==> config.mk <==
export PLATFORM = ihp-sg13g2
export DESIGN_NAME = mem_bus_responder_flat
export DESIGN_NICKNAME = d
export VERILOG_FILES = /design/src/rtl/mem_bus_responder_if.sv /design/src/rtl/mem_bus_responder.sv /design/src/flat_wrapper.sv
export SDC_FILE = /design/constraint.sdc
export NUM_CORES = 1
export LEC_CHECK = 0
export ABC_AREA = 1
export BUFFER_PORTS_ARGS = -buffer_cell sg13g2_buf_4
export CAP_MARGIN = 20
export CELL_PAD_IN_SITES_DETAIL_PLACEMENT = 2
export CELL_PAD_IN_SITES_GLOBAL_PLACEMENT = 2
export CORE_MARGIN = 18
export CORE_UTILIZATION = 38
export CTS_CLUSTER_DIAMETER = 30
export DETAILED_ROUTE_END_ITERATION = 16
export MAX_ROUTING_LAYER = Metal4
export PLACE_DENSITY_LB_ADDON = 0.1
export SYNTH_ARGS = -nofsm -noshare
export SYNTH_HDL_FRONTEND = slang
export SYNTH_SLANG_ARGS = --single-unit
==> constraint.sdc <==
create_clock -name clk -period 0.95 [get_ports clk]
set_input_delay 0.285 -clock clk [delete_from_list [all_inputs] [get_ports clk]]
set_output_delay 0.285 -clock clk [all_outputs]
set_load 0.01 [all_outputs]
==> src/rtl/mem_bus_responder_if.sv <==
// CPU <-> memory responder bus: address, rd/wr strobes, write data, and registered read return.
// master = CPU side driving strobes; slave = responder driving data_out/data_oe/busy/wr_err.
interface mem_bus_responder_if #(
    parameter int ADDR_W = 5,
    parameter int DATA_W = 8
);
    logic [ADDR_W-1:0] addr;
    logic              rd;
    logic              wr;
    logic [DATA_W-1:0] data_in;
    logic [DATA_W-1:0] data_out;
    logic              data_oe;
    logic              busy;
    logic              wr_err;

    modport master (
        output addr, rd, wr, data_in,
        input  data_out, data_oe, busy, wr_err
    );

    modport slave (
        input  addr, rd, wr, data_in,
        output data_out, data_oe, busy, wr_err
    );
endinterface

==> src/rtl/mem_bus_responder.sv <==
// Memory-side responder for CPU rd/wr strobes: 2**ADDR_W x DATA_W RAM behind a one-entry posted write buffer.
// Latency: accepted read to data_oe = READ_LAT cycles; wr strobe to RAM update = 2 edges.
// Backpressure: none, strobes are never stalled and busy is informational. MEM_WPROT_EN write-protects addr < ROM_TOP.
module mem_bus_responder #(
    parameter int ADDR_W   = 5,
    parameter int DATA_W   = 8,
    parameter int READ_LAT = 1,
    parameter int ROM_TOP  = 8
) (
    input  logic               clk,
    input  logic               rst_n,
    mem_bus_responder_if.slave bus
);
    localparam int DEPTH = 1 << ADDR_W;
    localparam logic [2:0] LAT_M1 = 3'(READ_LAT - 1);

    if (READ_LAT < 1 || READ_LAT > 7) begin : g_lat_chk
        $error("mem_bus_responder: READ_LAT must be 1..7");
    end
    if (ROM_TOP < 0 || ROM_TOP > DEPTH) begin : g_rom_chk
        $error("mem_bus_responder: ROM_TOP must be 0..2**ADDR_W");
    end

    typedef enum logic [1:0] {IDLE, RD_LAT, RD_DRV, WR_COMMIT} state_t;

    // With a single-cycle latency the count phase is skipped entirely.
    localparam state_t RD_FIRST = (READ_LAT == 1) ? RD_DRV : RD_LAT;

    state_t            state_q, state_d;
    logic [ADDR_W-1:0] rd_addr_q, rd_addr_d;
    logic [2:0]        cnt_q, cnt_d;
    logic              buf_vld_q, buf_vld_d;
    logic [ADDR_W-1:0] buf_addr_q, buf_addr_d;
    logic [DATA_W-1:0] buf_dat_q, buf_dat_d;
    logic              mem_we;
    logic              drive;
    logic              busy_d;
    logic              wr_prot;
    logic [DATA_W-1:0] rd_word;
    logic [DATA_W-1:0] data_out_q;
    logic              data_oe_q;
    logic              busy_q;

    logic [DATA_W-1:0] mem [DEPTH];

`ifdef MEM_WPROT_EN
    localparam logic [ADDR_W:0] ROM_LIMIT = (ADDR_W+1)'(ROM_TOP);
    assign wr_prot = ({1'b0, bus.addr} < ROM_LIMIT);
`else
    assign wr_prot = 1'b0;
`endif

    // A pending buffered write shadows the RAM word it targets.
    assign rd_word = (buf_vld_q && (buf_addr_q == rd_addr_q)) ? buf_dat_q : mem[rd_addr_q];

    always_comb begin
        state_d    = state_q;
        rd_addr_d  = rd_addr_q;
        cnt_d      = cnt_q;
        buf_vld_d  = buf_vld_q;
        buf_addr_d = buf_addr_q;
        buf_dat_d  = buf_dat_q;
        mem_we     = 1'b0;
        drive      = 1'b0;
        case (state_q)
            IDLE: begin
                if (bus.wr) begin
                    state_d = WR_COMMIT;
                    if (!wr_prot) begin
                        buf_vld_d  = 1'b1;
                        buf_addr_d = bus.addr;
                        buf_dat_d  = bus.data_in;
                    end
                end else if (bus.rd) begin
                    rd_addr_d = bus.addr;
                    cnt_d     = LAT_M1;
                    state_d   = RD_FIRST;
                end
            end
            RD_LAT: begin
                if (!bus.rd) begin
                    state_d = IDLE;
                end else begin
                    cnt_d = cnt_q - 3'd1;
                    if (cnt_q == 3'd1) state_d = RD_DRV;
                end
            end
            RD_DRV: begin
                if (!bus.rd) begin
                    state_d = IDLE;
                end else if (bus.addr != rd_addr_q) begin
                    rd_addr_d = bus.addr;
                    cnt_d     = LAT_M1;
                    state_d   = RD_FIRST;
                end else begin
                    drive = 1'b1;
                end
            end
            WR_COMMIT: begin
                mem_we    = buf_vld_q;
                buf_vld_d = 1'b0;
                state_d   = IDLE;
            end
            default: state_d = IDLE;
        endcase
        busy_d = (state_d == RD_LAT) || (state_d == WR_COMMIT);
    end

    always_ff @(posedge clk or negedge rst_n) begin
        if (!rst_n) begin
            state_q    <= IDLE;
            rd_addr_q  <= '0;
            cnt_q      <= '0;
            buf_vld_q  <= 1'b0;
            buf_addr_q <= '0;
            buf_dat_q  <= '0;
            data_out_q <= '0;
            data_oe_q  <= 1'b0;
            busy_q     <= 1'b0;
        end else begin
            state_q    <= state_d;
            rd_addr_q  <= rd_addr_d;
            cnt_q      <= cnt_d;
            buf_vld_q  <= buf_vld_d;
            buf_addr_q <= buf_addr_d;
            buf_dat_q  <= buf_dat_d;
            data_oe_q  <= drive;
            data_out_q <= drive ? rd_word : '0;
            busy_q     <= busy_d;
        end
    end

    // RAM contents survive reset.
    always_ff @(posedge clk) begin
        if (mem_we) mem[buf_addr_q] <= buf_dat_q;
    end

`ifdef MEM_WPROT_EN
    logic wr_err_q;
    always_ff @(posedge clk or negedge rst_n) begin
        if (!rst_n)                                      wr_err_q <= 1'b0;
        else if (state_q == IDLE && bus.wr && wr_prot)  wr_err_q <= 1'b1;
    end
    assign bus.wr_err = wr_err_q;
`else
    assign bus.wr_err = 1'b0;
`endif

    assign bus.data_out = data_out_q;
    assign bus.data_oe  = data_oe_q;
    assign bus.busy     = busy_q;
endmodule

==> src/flat_wrapper.sv <==
// flat-port wrapper written by rule: the top's interface ports become plain ports
module mem_bus_responder_flat 
#(
    parameter int ADDR_W   = 5,
    parameter int DATA_W   = 8,
    parameter int READ_LAT = 1,
    parameter int ROM_TOP  = 8
)
  (clk, rst_n, bus_addr, bus_rd, bus_wr, bus_data_in, bus_data_out, bus_data_oe, bus_busy, bus_wr_err);
  mem_bus_responder_if #(.ADDR_W(ADDR_W), .DATA_W(DATA_W)) bus_i ();
  input  logic clk;
  input  logic rst_n;
  input wire logic [$bits(bus_i.addr)-1:0] bus_addr;
  input wire logic [$bits(bus_i.rd)-1:0] bus_rd;
  input wire logic [$bits(bus_i.wr)-1:0] bus_wr;
  input wire logic [$bits(bus_i.data_in)-1:0] bus_data_in;
  output wire logic [$bits(bus_i.data_out)-1:0] bus_data_out;
  output wire logic [$bits(bus_i.data_oe)-1:0] bus_data_oe;
  output wire logic [$bits(bus_i.busy)-1:0] bus_busy;
  output wire logic [$bits(bus_i.wr_err)-1:0] bus_wr_err;
  assign bus_i.addr = bus_addr;
  assign bus_i.rd = bus_rd;
  assign bus_i.wr = bus_wr;
  assign bus_i.data_in = bus_data_in;
  assign bus_data_out = bus_i.data_out;
  assign bus_data_oe = bus_i.data_oe;
  assign bus_busy = bus_i.busy;
  assign bus_wr_err = bus_i.wr_err;
  mem_bus_responder #(.ADDR_W(ADDR_W), .DATA_W(DATA_W), .READ_LAT(READ_LAT), .ROM_TOP(ROM_TOP)) u_core (.clk(clk), .rst_n(rst_n), .bus(bus_i));
endmodule
==> ihp-sg13g2_excerpts/config.mk <==
# Excerpt of ihp-sg13g2/config.mk
# A value set with ?= is a default, which the design's own settings replace.
export DONT_USE_CELLS += \
sg13g2_lgcp_1 \
sg13g2_sighold \
sg13g2_slgcp_1 \
sg13g2_dfrbp_2
export IO_PLACER_V ?= Metal2
export IO_PLACER_H ?= Metal3
export CORE_MARGIN ?= 17.5
export PLACE_DENSITY ?= 0.65
export MIN_ROUTING_LAYER    ?= Metal2
export MAX_ROUTING_LAYER    ?= Metal5
==> ihp-sg13g2_excerpts/tech.lef <==
# Excerpt of ihp-sg13g2/lef/sg13g2_tech.lef
LAYER Metal1
  TYPE ROUTING ;
  DIRECTION HORIZONTAL ;
  PITCH 0.42 ;
  WIDTH 0.16 ;
END Metal1
LAYER Metal2
  TYPE ROUTING ;
  DIRECTION VERTICAL ;
  PITCH 0.48 ;
  WIDTH 0.20 ;
END Metal2
LAYER Metal3
  TYPE ROUTING ;
  DIRECTION HORIZONTAL ;
  PITCH 0.42 ;
  WIDTH 0.20 ;
END Metal3
LAYER Metal4
  TYPE ROUTING ;
  DIRECTION VERTICAL ;
  PITCH 0.48 ;
  WIDTH 0.20 ;
END Metal4
LAYER Metal5
  TYPE ROUTING ;
  DIRECTION HORIZONTAL ;
  PITCH 0.42 ;
  WIDTH 0.20 ;
END Metal5
# Excerpt of ihp-sg13g2/lef/sg13g2_stdcell.lef
SITE CoreSite
  CLASS CORE ;
  SIZE 0.48 BY 3.78 ;
END CoreSite
==> ihp-sg13g2_excerpts/setRC.tcl <==
# Excerpt of ihp-sg13g2/setRC.tcl
# kohm/um and pF/um, for estimates until the routed wires are extracted.
set_layer_rc -layer Metal2 -resistance 2.53519E-03 -capacitance 1.69121E-04
set_layer_rc -layer Metal3 -resistance 1.54329E-03 -capacitance 1.82832E-04
set_layer_rc -layer Metal4 -resistance 6.31424E-04 -capacitance 1.66454E-04
set_layer_rc -layer Metal5 -resistance 6.84051E-04 -capacitance 8.57431E-05
set_wire_rc -signal -resistance 2.07259E-03 -capacitance 1.73072E-04
set_wire_rc -clock -resistance 2.48603E-03 -capacitance 1.44812E-04
==> ihp-sg13g2_excerpts/cells.lib <==
/* Parts of the Liberty data used for synthesis and timing (excerpt, values as in the source). It
   holds, for a selection of cell families, the type with the most instances after synthesis of run
   1. It also covers part of the worst setup path after layout of run 1. Delay tables are given for
   some arcs of that path, cut to the rows and columns near its slews and loads. Other cells,
   attributes and tables are omitted. */
/* ihp-sg13g2/lib/sg13g2_stdcell_typ_1p20V_25C.lib */
library (sg13g2_stdcell_typ_1p20V_25C) {
  delay_model : table_lookup;
  capacitive_load_unit (1,pf);
  leakage_power_unit : "1pW";
  time_unit : "1ns";
  voltage_unit : "1V";
  input_threshold_pct_fall : 50;
  input_threshold_pct_rise : 50;
  nom_temperature : 25;
  nom_voltage : 1.2;
  output_threshold_pct_fall : 50;
  output_threshold_pct_rise : 50;
  slew_lower_threshold_pct_fall : 20;
  slew_lower_threshold_pct_rise : 20;
  slew_upper_threshold_pct_fall : 80;
  slew_upper_threshold_pct_rise : 80;
  operating_conditions (sg13g2_stdcell_typ_1p20V_25C) {
    process : 1;
    temperature : 25;
    voltage : 1.2;
  }
  lu_table_template (TIMING_DELAY_7x7ds1) {
    variable_1 : input_net_transition;
    variable_2 : total_output_net_capacitance;
  }
  cell (sg13g2_a21oi_1) {
    area : 9.072;
    cell_leakage_power : 114.477;
    pin (Y) {
      direction : "output";
      function : "!((A1*A2)+B1)";
      timing () {
        related_pin : "A1";
        timing_sense : negative_unate;
        timing_type : combinational;
        cell_rise (TIMING_DELAY_7x7ds1) {
          index_1 ("0.0186, 0.0966, 0.174");
          index_2 ("0.001, 0.0234");
          values ( \
            "0.0469102, 0.178703", \
            "0.0726478, 0.211162", \
            "0.0867366, 0.238452" \
          );
        }
      }
    }
    pin (A1) {
      direction : "input";
      capacitance : 0.00301392;
    }
    pin (A2) {
      direction : "input";
      capacitance : 0.00304949;
    }
    pin (B1) {
      direction : "input";
      capacitance : 0.00287829;
    }
  }
  cell (sg13g2_buf_1) {
    area : 7.2576;
    pin (X) {
      direction : "output";
      function : "A";
      timing () {
        related_pin : "A";
        timing_sense : positive_unate;
        timing_type : combinational;
        cell_fall (TIMING_DELAY_7x7ds1) {
          index_1 ("0.0186, 0.0966");
          index_2 ("0.001, 0.0234, 0.039");
          values ( \
            "0.0526983, 0.107891, 0.142774", \
            "0.0854813, 0.142136, 0.177085" \
          );
        }
      }
    }
    pin (A) {
      direction : "input";
      capacitance : 0.00226339;
    }
  }
  cell (sg13g2_dfrbpq_1) {
    area : 48.9888;
    cell_leakage_power : 510.516;
    pin (Q) {
      direction : "output";
      function : "IQ";
    }
    pin (CLK) {
      direction : "input";
      capacitance : 0.00276968;
    }
    pin (D) {
      direction : "input";
      capacitance : 0.00141962;
    }
    pin (RESET_B) {
      direction : "input";
      capacitance : 0.00508666;
    }
    ff (IQ,IQN) {
      clear : "RESET_B'";
      clocked_on : "CLK";
      next_state : "D";
    }
  }
  cell (sg13g2_dfrbpq_2) {
    area : 50.8032;
    pin (Q) {
      direction : "output";
      function : "IQ";
      timing () {
        related_pin : "CLK";
        timing_sense : non_unate;
        timing_type : rising_edge;
        cell_fall (TIMING_DELAY_7x7ds1) {
          index_1 ("0.0186, 0.0966");
          index_2 ("0.001, 0.0468");
          values ( \
            "0.166796, 0.229169", \
            "0.204373, 0.266674" \
          );
        }
      }
    }
    pin (CLK) {
      direction : "input";
      capacitance : 0.00277906;
    }
    pin (D) {
      direction : "input";
      capacitance : 0.00142328;
    }
    pin (RESET_B) {
      direction : "input";
      capacitance : 0.00513072;
    }
    ff (IQ,IQN) {
      clear : "RESET_B'";
      clocked_on : "CLK";
      next_state : "D";
    }
  }
  cell (sg13g2_nand2_1) {
    area : 7.2576;
    cell_leakage_power : 81.2456;
    pin (Y) {
      direction : "output";
      function : "!(A*B)";
    }
    pin (A) {
      direction : "input";
      capacitance : 0.00288593;
    }
    pin (B) {
      direction : "input";
      capacitance : 0.00297812;
    }
  }
  cell (sg13g2_nand3_1) {
    area : 9.072;
    pin (Y) {
      direction : "output";
      function : "!(A*B*C)";
      timing () {
        related_pin : "A";
        timing_sense : negative_unate;
        timing_type : combinational;
        cell_rise (TIMING_DELAY_7x7ds1) {
          index_1 ("0.0966, 0.174, 0.3294");
          index_2 ("0.001, 0.0234, 0.039");
          values ( \
            "0.0492942, 0.132368, 0.176997", \
            "0.0610425, 0.166523, 0.216295", \
            "0.0764684, 0.219743, 0.282208" \
          );
        }
      }
    }
    pin (A) {
      direction : "input";
      capacitance : 0.00287977;
    }
    pin (B) {
      direction : "input";
      capacitance : 0.00300949;
    }
    pin (C) {
      direction : "input";
      capacitance : 0.00297917;
    }
  }
  cell (sg13g2_o21ai_1) {
    area : 9.072;
    cell_leakage_power : 126.64;
    pin (Y) {
      direction : "output";
      function : "!((A1+A2)*B1)";
    }
    pin (A1) {
      direction : "input";
      capacitance : 0.00337155;
    }
    pin (A2) {
      direction : "input";
      capacitance : 0.0033406;
    }
    pin (B1) {
      direction : "input";
      capacitance : 0.00320963;
    }
  }
}
-- The excerpt's cells in the synthesized netlist of run 1
- cells by type (cell type ; number ; total area (um^2)):
    nand2_1 ; 453 ; 3287.7
    o21ai_1 ; 302 ; 2739.7
    dfrbpq_1 ; 289 ; 14157.8
    nand3_1 ; 167 ; 1515.0
    a21oi_1 ; 57 ; 517.1
    buf_1 ; 15 ; 108.9
    other types (21) ; 382 ; 4352.6
    all cells ; 1665 ; 26678.8

-- Cell delays on the worst setup path of the routed design of run 1
Loads are pin plus wire capacitance. Wire resistance can move a delay away from a plain table lookup.
- path type: register to register
- launch clock arrival: 0.4231 ns
- arcs (cell type ; pins ; edges ; input wire delay (ns) ; slew at the input (ns) ; output load (pF) ; cell delay (ns)):
    dfrbpq_2 ; CLK -> Q ; rise -> fall ; 0.0000 ; 0.0188 ; 0.0143 ; 0.1849
    buf_8 ; A -> X ; fall -> fall ; 0.0001 ; 0.0349 ; 0.0269 ; 0.0798
    buf_16 ; A -> X ; fall -> fall ; 0.0006 ; 0.0256 ; 0.0553 ; 0.0758
    buf_1 ; A -> X ; fall -> fall ; 0.0008 ; 0.0259 ; 0.0230 ; 0.1099
    buf_8 ; A -> X ; fall -> fall ; 0.0002 ; 0.0781 ; 0.0465 ; 0.1072
    buf_1 ; A -> X ; fall -> fall ; 0.0002 ; 0.0334 ; 0.0163 ; 0.0966
    nand2b_1 ; B -> Y ; fall -> rise ; 0.0004 ; 0.0588 ; 0.0082 ; 0.0633
    nand3_1 ; A -> Y ; rise -> fall ; 0.0001 ; 0.0529 ; 0.0135 ; 0.1339
    nand3_1 ; A -> Y ; fall -> rise ; 0.0003 ; 0.1340 ; 0.0093 ; 0.0898
    nand3_1 ; B -> Y ; rise -> fall ; 0.0001 ; 0.0698 ; 0.0141 ; 0.1526
    nand3_1 ; B -> Y ; fall -> rise ; 0.0003 ; 0.1413 ; 0.0095 ; 0.1003
    buf_4 ; A -> X ; rise -> rise ; 0.0001 ; 0.0789 ; 0.0195 ; 0.1182
    nand2_1 ; B -> Y ; rise -> fall ; 0.0006 ; 0.0378 ; 0.0086 ; 0.0736
    a21oi_1 ; A1 -> Y ; fall -> rise ; 0.0001 ; 0.0665 ; 0.0046 ; 0.0844
- data arrival time: 1.8976 ns
- data required time: 1.2448 ns
- slack: -0.6528 ns

==> reports/results.ini, run 1 <==
[logic_synthesis]
synthFlopType = dfrbpq_1
yosys_register_bits = 289
syn_avg_cell_area_um2 = 16.0
synthTopCellsByArea = dfrbpq_1 53%, nand2_1 12%, o21ai_1 10%
synthDistinctLibCells = 27
yosys_warnings = 1
yosysSeqAreaShare_pct = 53.1
synth_top_area_cell = dfrbpq_1
synth_most_common_cell = nand2_1
synthTopCellsByCount = 453 x nand2_1, 302 x o21ai_1, 289 x dfrbpq_1
postSynthCellCount = 1665
syn-cell-area_um2 = 26700
synth.top_cell.area_share_pct = 53.1

[sta]
fin_crit_ns = 1.60
finalClockSkew_ns = 0.00713
period_share_pct = 169
setup_ws_ns = -0.653
final-hold-violation-count = 0
rsz0062_at_grt = yes
max_slew_margin_pct = 89.2
fmaxAchievable_ghz = 0.624
setup_viol = 297
drv_fanout = 1
tns_ns = -99.80
maxSlewViolCount = 0
tightest_slew_ns = 0.271

[cells_and_area]
diodes = 0
final_cells = 2432
nNetsFinal = 2366
final_area_um2 = 40500
drive_gt1_share_pct = 29.6
area_growth_pct = 51.9

[global_routing]
grt_pass1_wl_um = 129000
grt_pass1_vias = 15600
overflow = 0
grt_antenna_before_repair = 0
grt_max_degree = 17
track_usage_pct = 17.4

[power_and_ir_drop]
p_seq_share_pct = 34.6
swShare_pct = 28.6
p_int_mw = 50.6
power_frac_clock_pct = 40.1
p_switching_mw = 20.3
leakagePower_nw = 2140
vdd_drop_max_uv = 51500
powerDensity_nw_per_um2 = 1750
combinationalPowerShare_pct = 25.3
finalPower_mw = 70.9

[clock_network]
cts_tree = built
cts_made_buffers = 114
clk_latency_ns = 0.43
htreeDepth = 4
clockBufferDepth = 3
clk_pin_slew_ns = 0.02
ctsHoldBuffers = 0
clkSinkCount = 289
root_buffer = buf_8

[die]
die-area_um2 = 90600
start_util_pct = 38.7
std_cell_rows = 69
core_area_um2 = 69000
die_w_um = 301
die_y_um = 301
num_io_pins = 28
tapCellCount = 0

[place]
placed_area_um2 = 31300
dp_hpwl_um = 53100
io_buffers = 26
gp_congestion = 0.550
post-place-ws_ns = -1.25
dp.cells = 2178

[drt]
wl_metal3_um = 36900
num_vias = 15100
drc = 0
avgRoutedWirePerCell_um = 39.9
first_pass_iters = 4
initialDrtViolationCount = 1103
wl_um = 96900
wl_metal2_um = 54600
ant_nets = 0
viasPerCell = 6.22
wl_metal4_um = 5510

[critical_path]
crit_arrival_ns = 1.90
regToRegSetupSlack_ns = -0.65
crit_type = reg2reg
cp-end-kind = flip-flop
required_ns = 1.24
cp-start-kind = flip-flop
cp_max_fo = 8

[run]
drv_cap = 0

[outcome]
violations = max-fanout violations, negative setup slack
status = complete, but fails checks

[hold_path]
hp-class = in2reg

routing by layer:
layer   share of wire, %  vias to the layer above  GRT usage (%)
Metal1                 -                     6936              -
Metal2                56                     7663           33.5
Metal5                 0                        -              -
Metal4               5.7                        0          0.552
Metal3                38                      523           18.1
layout by cell type (no fill, tap or decap), types with 15 or more instances in the layout:
master    netlist  layout
dfrbpq_1      289     274
inv_2           1      30
buf_2          31      65
nand3_1       167     167
inv_1          55      74
dfrbpq_2        0      15
a21oi_1        57      51
buf_8          45     172
nor2_1         38      32
nand2_1       453     320
nand2b_1       57      57
buf_1          15     154
buf_16          0     143
nand2_2        67     200
buf_4          13      51
tiehi           1     256
o21ai_1       302     302
layout make-up:
cell class                      count  area (um^2)
Clock inverter                     54          357
Inverter                           66          452
Tie cell                          257         1870
Multi-Input combinational cell   1181        10700
Clock buffer                      145         6210
Sequential cell                   289        14200
Fill cell                        3944        28500
Timing Repair Buffer              440         6780
flip-flops by register name (all words and copies together) (netlist names):
register / count
u_core.rd_addr_q: 5
u_core.buf_addr_q: 5
u_core.bus.data_out: 8
u_core.buf_vld_q: 1
u_core.buf_dat_q: 8
u_core.bus.data_oe: 1
u_core.mem: 256
u_core.state_q: 2
u_core.cnt_q: 3
worst paths after layout:
kind / end / startpoint / depth (start not counted)
setup / recovery: u_core.bus.data_out[2] / u_core.rd_addr_q[2] / 13
max in group asynchronous: u_core.bus.data_out[1] / rst_n / 2
min in group asynchronous: u_core.bus.data_out[6] / rst_n / 1
setup reg to reg: u_core.bus.data_out[2] / u_core.rd_addr_q[2] / 13
hold / removal: u_core.buf_dat_q[2] / bus_data_in[2] / 3
hold reg to reg: u_core.mem[1][0] / u_core.mem[1][0] / 2
metrics by stage:
stage	hold WS (ns)	util, %
4_1_cts	0.0136	57.1
3_5_place_dp	0.282	45.3
6_report	0.0483	58.7
3_3_place_gp	0.275	45.3
2_1_floorplan	0.265	-
5_1_grt	0.00115	58.7
power by group through the flow:
| stage | logic, mW | clock network, mW | registers (mW) |
|---|---|---|---|
| after floorplan | 8.50 | 0 | 23.5 |
| after global placement | 14.0 | 0 | 24.1 |
| after detailed placement | 14.5 | 0 | 24.2 |
| after CTS | 16.0 | 28.0 | 24.3 |
| after global routing | 19.2 | 29.0 | 24.8 |
| final | 17.9 | 28.4 | 24.6 |
cells by family after synthesis:
group	count (synthesis)	share of synthesized area, %
XOR/XNOR	6	0.326
flip-flops	289	53.1
other	2	0.0544
AND/OR/NAND/NOR	813	25.3
AO/OA/AOI/OAI	362	12.3
buffers and inverters	193	8.96
timing repair:
action,4_1_cts,5_1_grt
hold endpoints to repair,0,0
endpoints found under the setup margin,285,295
setup buffers,36,23
resized for setup,178,163
pin swaps,41,44
critical path, cell delays in order (launching register included):
cell and delay [ns]:
dfrbpq_2 0.18, buf_8 0.08, buf_16 0.08, buf_1 0.11, buf_8 0.11, buf_1 0.10, nand2b_1 0.06, nand3_1 0.13
nand3_1 0.09, nand3_1 0.15, nand3_1 0.10, buf_4 0.12, nand2_1 0.07, a21oi_1 0.08
No activity file was read; power rests on OpenSTA's default activity.
==> run 2: changes to the inputs <==
Settings changed: CORE_MARGIN 18 to 30.
==> run 2 against run 1 <==
Critical path type unchanged. Setup slack got worse by 0.077 ns. Count of clock-buffer cells in the layout fell by 5. Sequential share of layout area fell by 0.41 points. Via count fell by 0.28%. Largest cell class unchanged. Critical path depth fell by 4. Worst hold slack improved by 0.032 ns. Flip-flop and latch count did not move. Utilization fell by 0.14 points. Wire length fell by 1.5%. The flow still finishes with violations (max-fanout violations, negative setup slack). Clock power fell by 2%. Maximum frequency fell by 4.6%. Die area rose by 17%.
==> reports/results.ini, run 2 (synthesis results as in run 1) <==
[sta]
tightest_slew_ns = 0.275
rsz0062_at_grt = yes
fin_crit_ns = 1.68
final-hold-violation-count = 0
drv_fanout = 1
max_slew_margin_pct = 89.0
setup_ws_ns = -0.730
maxSlewViolCount = 0
fmaxAchievable_ghz = 0.595
finalClockSkew_ns = 0.0162
setup_viol = 299
period_share_pct = 177

[drt]
drc = 0
viasPerCell = 6.17
ant_nets = 0
initialDrtViolationCount = 925
first_pass_iters = 5
avgRoutedWirePerCell_um = 39.0
num_vias = 15100
wl_um = 95500

[critical_path]
crit_type = reg2reg
cp-start-kind = flip-flop
slowest_delay_ns = 0.23
timing.critical_path.mode_cell = o21ai_1
cp_max_fo = 6
crit_arrival_ns = 1.99
cp-end-kind = flip-flop
crit_chain = inv_4, buf_2, a22oi_1, o21ai_1, nor2_2, nand2_2, buf_1, o21ai_1, nor2_1
cp_slowest_cell = dfrbpq_2
required_ns = 1.26

[global_routing]
grt_max_degree = 17
overflow = 0
track_usage_pct = 13.8
grt_pass1_wl_um = 122000
grt_antenna_before_repair = 0
grt_pass1_vias = 15200

[power_and_ir_drop]
powerDensity_nw_per_um2 = 1720
finalPower_mw = 70.7
leakagePower_nw = 2190
vdd_drop_max_uv = 44800

[die]
start_util_pct = 38.1
die_w_um = 325
core_area_um2 = 70000
die-area_um2 = 106000
die_y_um = 325
tapCellCount = 0
std_cell_rows = 70
num_io_pins = 28

[hold_path]
hp-class = in2reg

[cells_and_area]
largest_reg_flops = 256
largest_register = u_core.mem
utilization_pct = 58.6
nNetsFinal = 2381
layout_commonest_cell = nand2_1
drive_gt1_share_pct = 29.8
diodes = 0
layout_common_cells = 336 x nand2_1, 302 x o21ai_1, 273 x dfrbpq_1
area_growth_pct = 53.7
fillers = 3990
final_area_um2 = 41000
final_cells = 2445

[clock_network]
cts_made_buffers = 116
clk_latency_ns = 0.44
clkSinkCount = 289
htreeDepth = 4
root_buffer = buf_8
clockBufferDepth = 3
clk_pin_slew_ns = 0.02
cts_tree = built

[place]
gp_congestion = 0.564
dp.cells = 2191
io_buffers = 26
placed_area_um2 = 31400
dp_hpwl_um = 53000

[outcome]
violations = max-fanout violations, negative setup slack
status = complete, but fails checks

[run]
drv_cap = 0

-- run 2: cell types whose count changed in the layout (fill, tap and decap cells not counted), sizes merged --
cell | before | now
dlygate4sd3 | 0 | 5
inv | 120 | 125
buf | 585 | 588
-- run 2: metrics by stage --
| stage | hold slack (ns) | setup WS (ns) | setup TNS (ns) |
|---|---|---|---|
| 6_report | 0.0800 | -0.730 | -99.42 |
| 4_1_cts | 0.0535 | -0.362 | -71.51 |
| 2_1_floorplan | 0.265 | -0.102 | -23.39 |
| 3_3_place_gp | 0.275 | -0.448 | -35.16 |
| 3_5_place_dp | 0.281 | -0.510 | -46.77 |
| 5_1_grt | 0.0481 | -0.736 | -113.90 |
-- run 2: layout make-up --
class	count	area [um^2]	area share (%)
Inverter	66	484	1.18
Tie cell	257	1870	4.55
Multi-Input combinational cell	1181	10700	26.0
Sequential cell	289	14200	34.6
Clock buffer	140	6090	14.8
Timing Repair Buffer	453	7350	17.9
Clock inverter	59	374	0.911
-- run 2: path summary, 6_finish.rpt --
kind / depth (start not counted) / startpoint / slack [ns] / to
max in group asynchronous: 2 / rst_n / 0.58 / u_core.buf_dat_q[4]
max reg2reg: 9 / u_core.rd_addr_q[0] / -0.73 / u_core.bus.data_out[3]
min: 3 / bus_data_in[3] / 0.08 / u_core.buf_dat_q[3]
max: 9 / u_core.rd_addr_q[0] / -0.73 / u_core.bus.data_out[3]
min reg2reg: 2 / u_core.mem[30][5] / 0.29 / u_core.mem[30][5]
min in group asynchronous: 1 / rst_n / 0.10 / u_core.rd_addr_q[3]
-- run 2: per-layer routing --
layer | global-route usage, % | vias up | wire [um]
Metal1 | - | 6969 | -
Metal2 | 27.0 | 7678 | 55500
Metal3 | 14.1 | 433 | 36100
Metal4 | 0.298 | 0 | 3870
Metal5 | - | - | 0
-- run 2: critical path: cells and delay by family (launching register included) --
kind,cells,cell delay (ns)
compound gates,3,0.59
simple gates,3,0.39
flops,1,0.23
buf+inv,3,0.33
-- run 2: what timing repair did --
action	in CTS	in global routing
hold buffers	5	0
cloned	0	0
endpoints found under the hold margin	5	0
gates resized for setup	216	161
pin swaps	47	63
setup buffers	32	28
setup endpoints to repair	296	299
-- run 2: report_power, final --
group	total, mW	switching [mW]	internal, mW
clock network	27.8	7.23	20.6
logic	18.4	10.8	7.56
registers	24.5	2.11	22.4
==> run 3: changes to the inputs <==
Settings changed: GPL_TIMING_DRIVEN set to 0.
==> run 3 against run 2 <==
The flow still finishes with violations (max-fanout violations, negative setup slack). Critical path depth grew 3. Maximum frequency shrank 2.4%. Setup slack lost 0.041 ns. Worst hold slack lost 0.046 ns. Clock skew grew 0.0094 ns. Critical path type unchanged.
==> reports/results.ini, run 3 (synthesis results as in run 1) <==
[sta]
final-hold-violation-count = 0
finalClockSkew_ns = 0.0256
setup_viol = 296
rsz0062_at_grt = yes
drv_fanout = 1
period_share_pct = 181
setup_ws_ns = -0.771
fin_crit_ns = 1.72
tightest_slew_ns = 0.360
max_slew_margin_pct = 85.6
fmaxAchievable_ghz = 0.581
maxSlewViolCount = 0

[place]
post-place-ws_ns = -1.62
dp_hpwl_um = 70200
gp_congestion = 0.634
io_buffers = 26

[cells_and_area]
regArea_um2 = 14200
layout_commonest_cell = nand2_1
nNetsFinal = 2397
largest_reg_flops = 256
drive_gt1_share_pct = 31.6
multi_input_area_um2 = 10600
fillers = 3795
diodes = 0
largest_register = u_core.mem
area_growth_pct = 63.6
layout_common_cells = 370 x nand2_1, 302 x o21ai_1, 273 x dfrbpq_1

[critical_path]
path_buf_inv = 5
cp-end-kind = flip-flop
cp.depth = 12
timing.critical_path.mode_cell = nand3_1
crit_arrival_ns = 2.02
path_delay_family = simple AND/OR/NAND/NOR gates
crit_type = reg2reg
slowest_delay_ns = 0.21
crit_chain = inv_2, buf_8, buf_8, buf_4, buf_8, nand3_1, nand3_1, nand3_1, nand3_1, nand2_1, nor2_2, nor2_2
cp_slowest_cell = dfrbpq_2
required_ns = 1.25
cp_max_fo = 8
regToRegSetupSlack_ns = -0.77
regToRegStartpoint = u_core.rd_addr_q[0]
cp-start-kind = flip-flop
worstReg2RegEnd = u_core.bus.data_out[6]
reg2regPathDepth = 12

[drt]
drc = 0
initialDrtViolationCount = 1813
avgRoutedWirePerCell_um = 54.2
num_vias = 17200
first_pass_iters = 5
viasPerCell = 6.98
ant_nets = 0
wl_um = 133000

[global_routing]
overflow = 0
grt_pass1_wl_um = 163000
grt_max_degree = 17
grt_antenna_before_repair = 0
track_usage_pct = 19.6
grt_pass1_vias = 16500

[run]
drv_cap = 0

[clock_network]
cts_tree = built
clockBufferDepth = 3
htreeDepth = 4
root_buffer = buf_8
cts_made_buffers = 117
clk_latency_ns = 0.44
clkSinkCount = 289
clk_pin_slew_ns = 0.02

[die]
tapCellCount = 0
die_y_um = 325
start_util_pct = 38.1
num_io_pins = 28
die-area_um2 = 106000
core_area_um2 = 70000
std_cell_rows = 70
die_w_um = 325

[power_and_ir_drop]
leakagePower_nw = 2110
vdd_drop_max_uv = 55800
finalPower_mw = 76.1
powerDensity_nw_per_um2 = 1740

[outcome]
status = complete, but fails checks
violations = max-fanout violations, negative setup slack

[hold_path]
whs_path_depth = 3
hp-start = bus_data_in[5]
hp-class = in2reg
min_to = u_core.buf_dat_q[5]

[run 3: cell count changes in the layout (fill, tap and decap cells not counted), sizes merged]
| cell | previous run | this run |
|---|---|---|
| buf | 588 | 584 |
| dlygate4sd2 | 0 | 23 |
| dlygate4sd3 | 5 | 1 |
| inv | 125 | 124 |
[run 3: per-layer routing]
metal	global-route usage (%)	wire length, um	up-vias
Metal2	37.1	66400	8895
Metal3	19.7	50700	1280
Metal4	1.89	16000	0
Metal5	-	0	-
Metal1	-	-	7000
[run 3: area by class of cell]
class	count	share of cell area, %
Clock buffer	140	13.9
Timing Repair Buffer	344	17.2
Multi-Input combinational cell	1181	24.2
Buffer	124	5.99
Inverter	66	1.06
Clock inverter	58	0.802
Sequential cell	289	32.5
Tie cell	257	4.27
[run 3: worst min-delay path: stages]
cell and delay, ns:
buf_4 0.06, nor2_2 0.06, a21oi_2 0.03
[run 3: through the flow]
| step | instances | cell area [um^2] | hold slack (ns) | setup TNS, ns | util [%] |
|---|---|---|---|---|---|
| after floorplan | 1920 | 28700 | 0.265 | -23.39 | - |
| after global placement | 1946 | 29100 | 0.275 | -88.35 | 41.6 |
| after detailed placement | 2068 | 30000 | 0.279 | -150.53 | 42.8 |
| after CTS | 2404 | 41700 | 0.0112 | -70.18 | 59.6 |
| after global routing | 2459 | 43700 | -0.00838 | -141.23 | 62.4 |
| final | 2459 | 43700 | 0.0342 | -121.49 | 62.4 |
[run 3: report_power, final]
group | internal (mW) | total, mW | switching [mW]
Clock | 20.6 | 28.3 | 7.74
Sequential | 22.4 | 24.8 | 2.34
Combinational | 8.97 | 23.0 | 14.1
Total | 52.0 | 76.1 | 24.2
[run 3: worst max-delay path by stage]
stage	startpoint	end	slack [ns]
after detailed placement	u_core.rd_addr_q[0]	u_core.bus.data_out[2]	-1.62
final	u_core.rd_addr_q[0]	u_core.bus.data_out[6]	-0.77
after CTS	u_core.rd_addr_q[2]	u_core.bus.data_out[2]	-0.58
after global placement	u_core.rd_addr_q[0]	u_core.bus.data_out[7]	-0.82
after global routing	u_core.rd_addr_q[2]	u_core.bus.data_out[6]	-0.82
after floorplan	u_core.state_q[0]	u_core.mem[16][7]	-0.10
[run 3: what timing repair did]
item	in CTS	in global routing
setup buffers	139	71
pin swaps	110	90
gates resized for setup	574	221
hold buffers	0	1
setup endpoints to repair	305	305
endpoints found under the hold margin	0	1
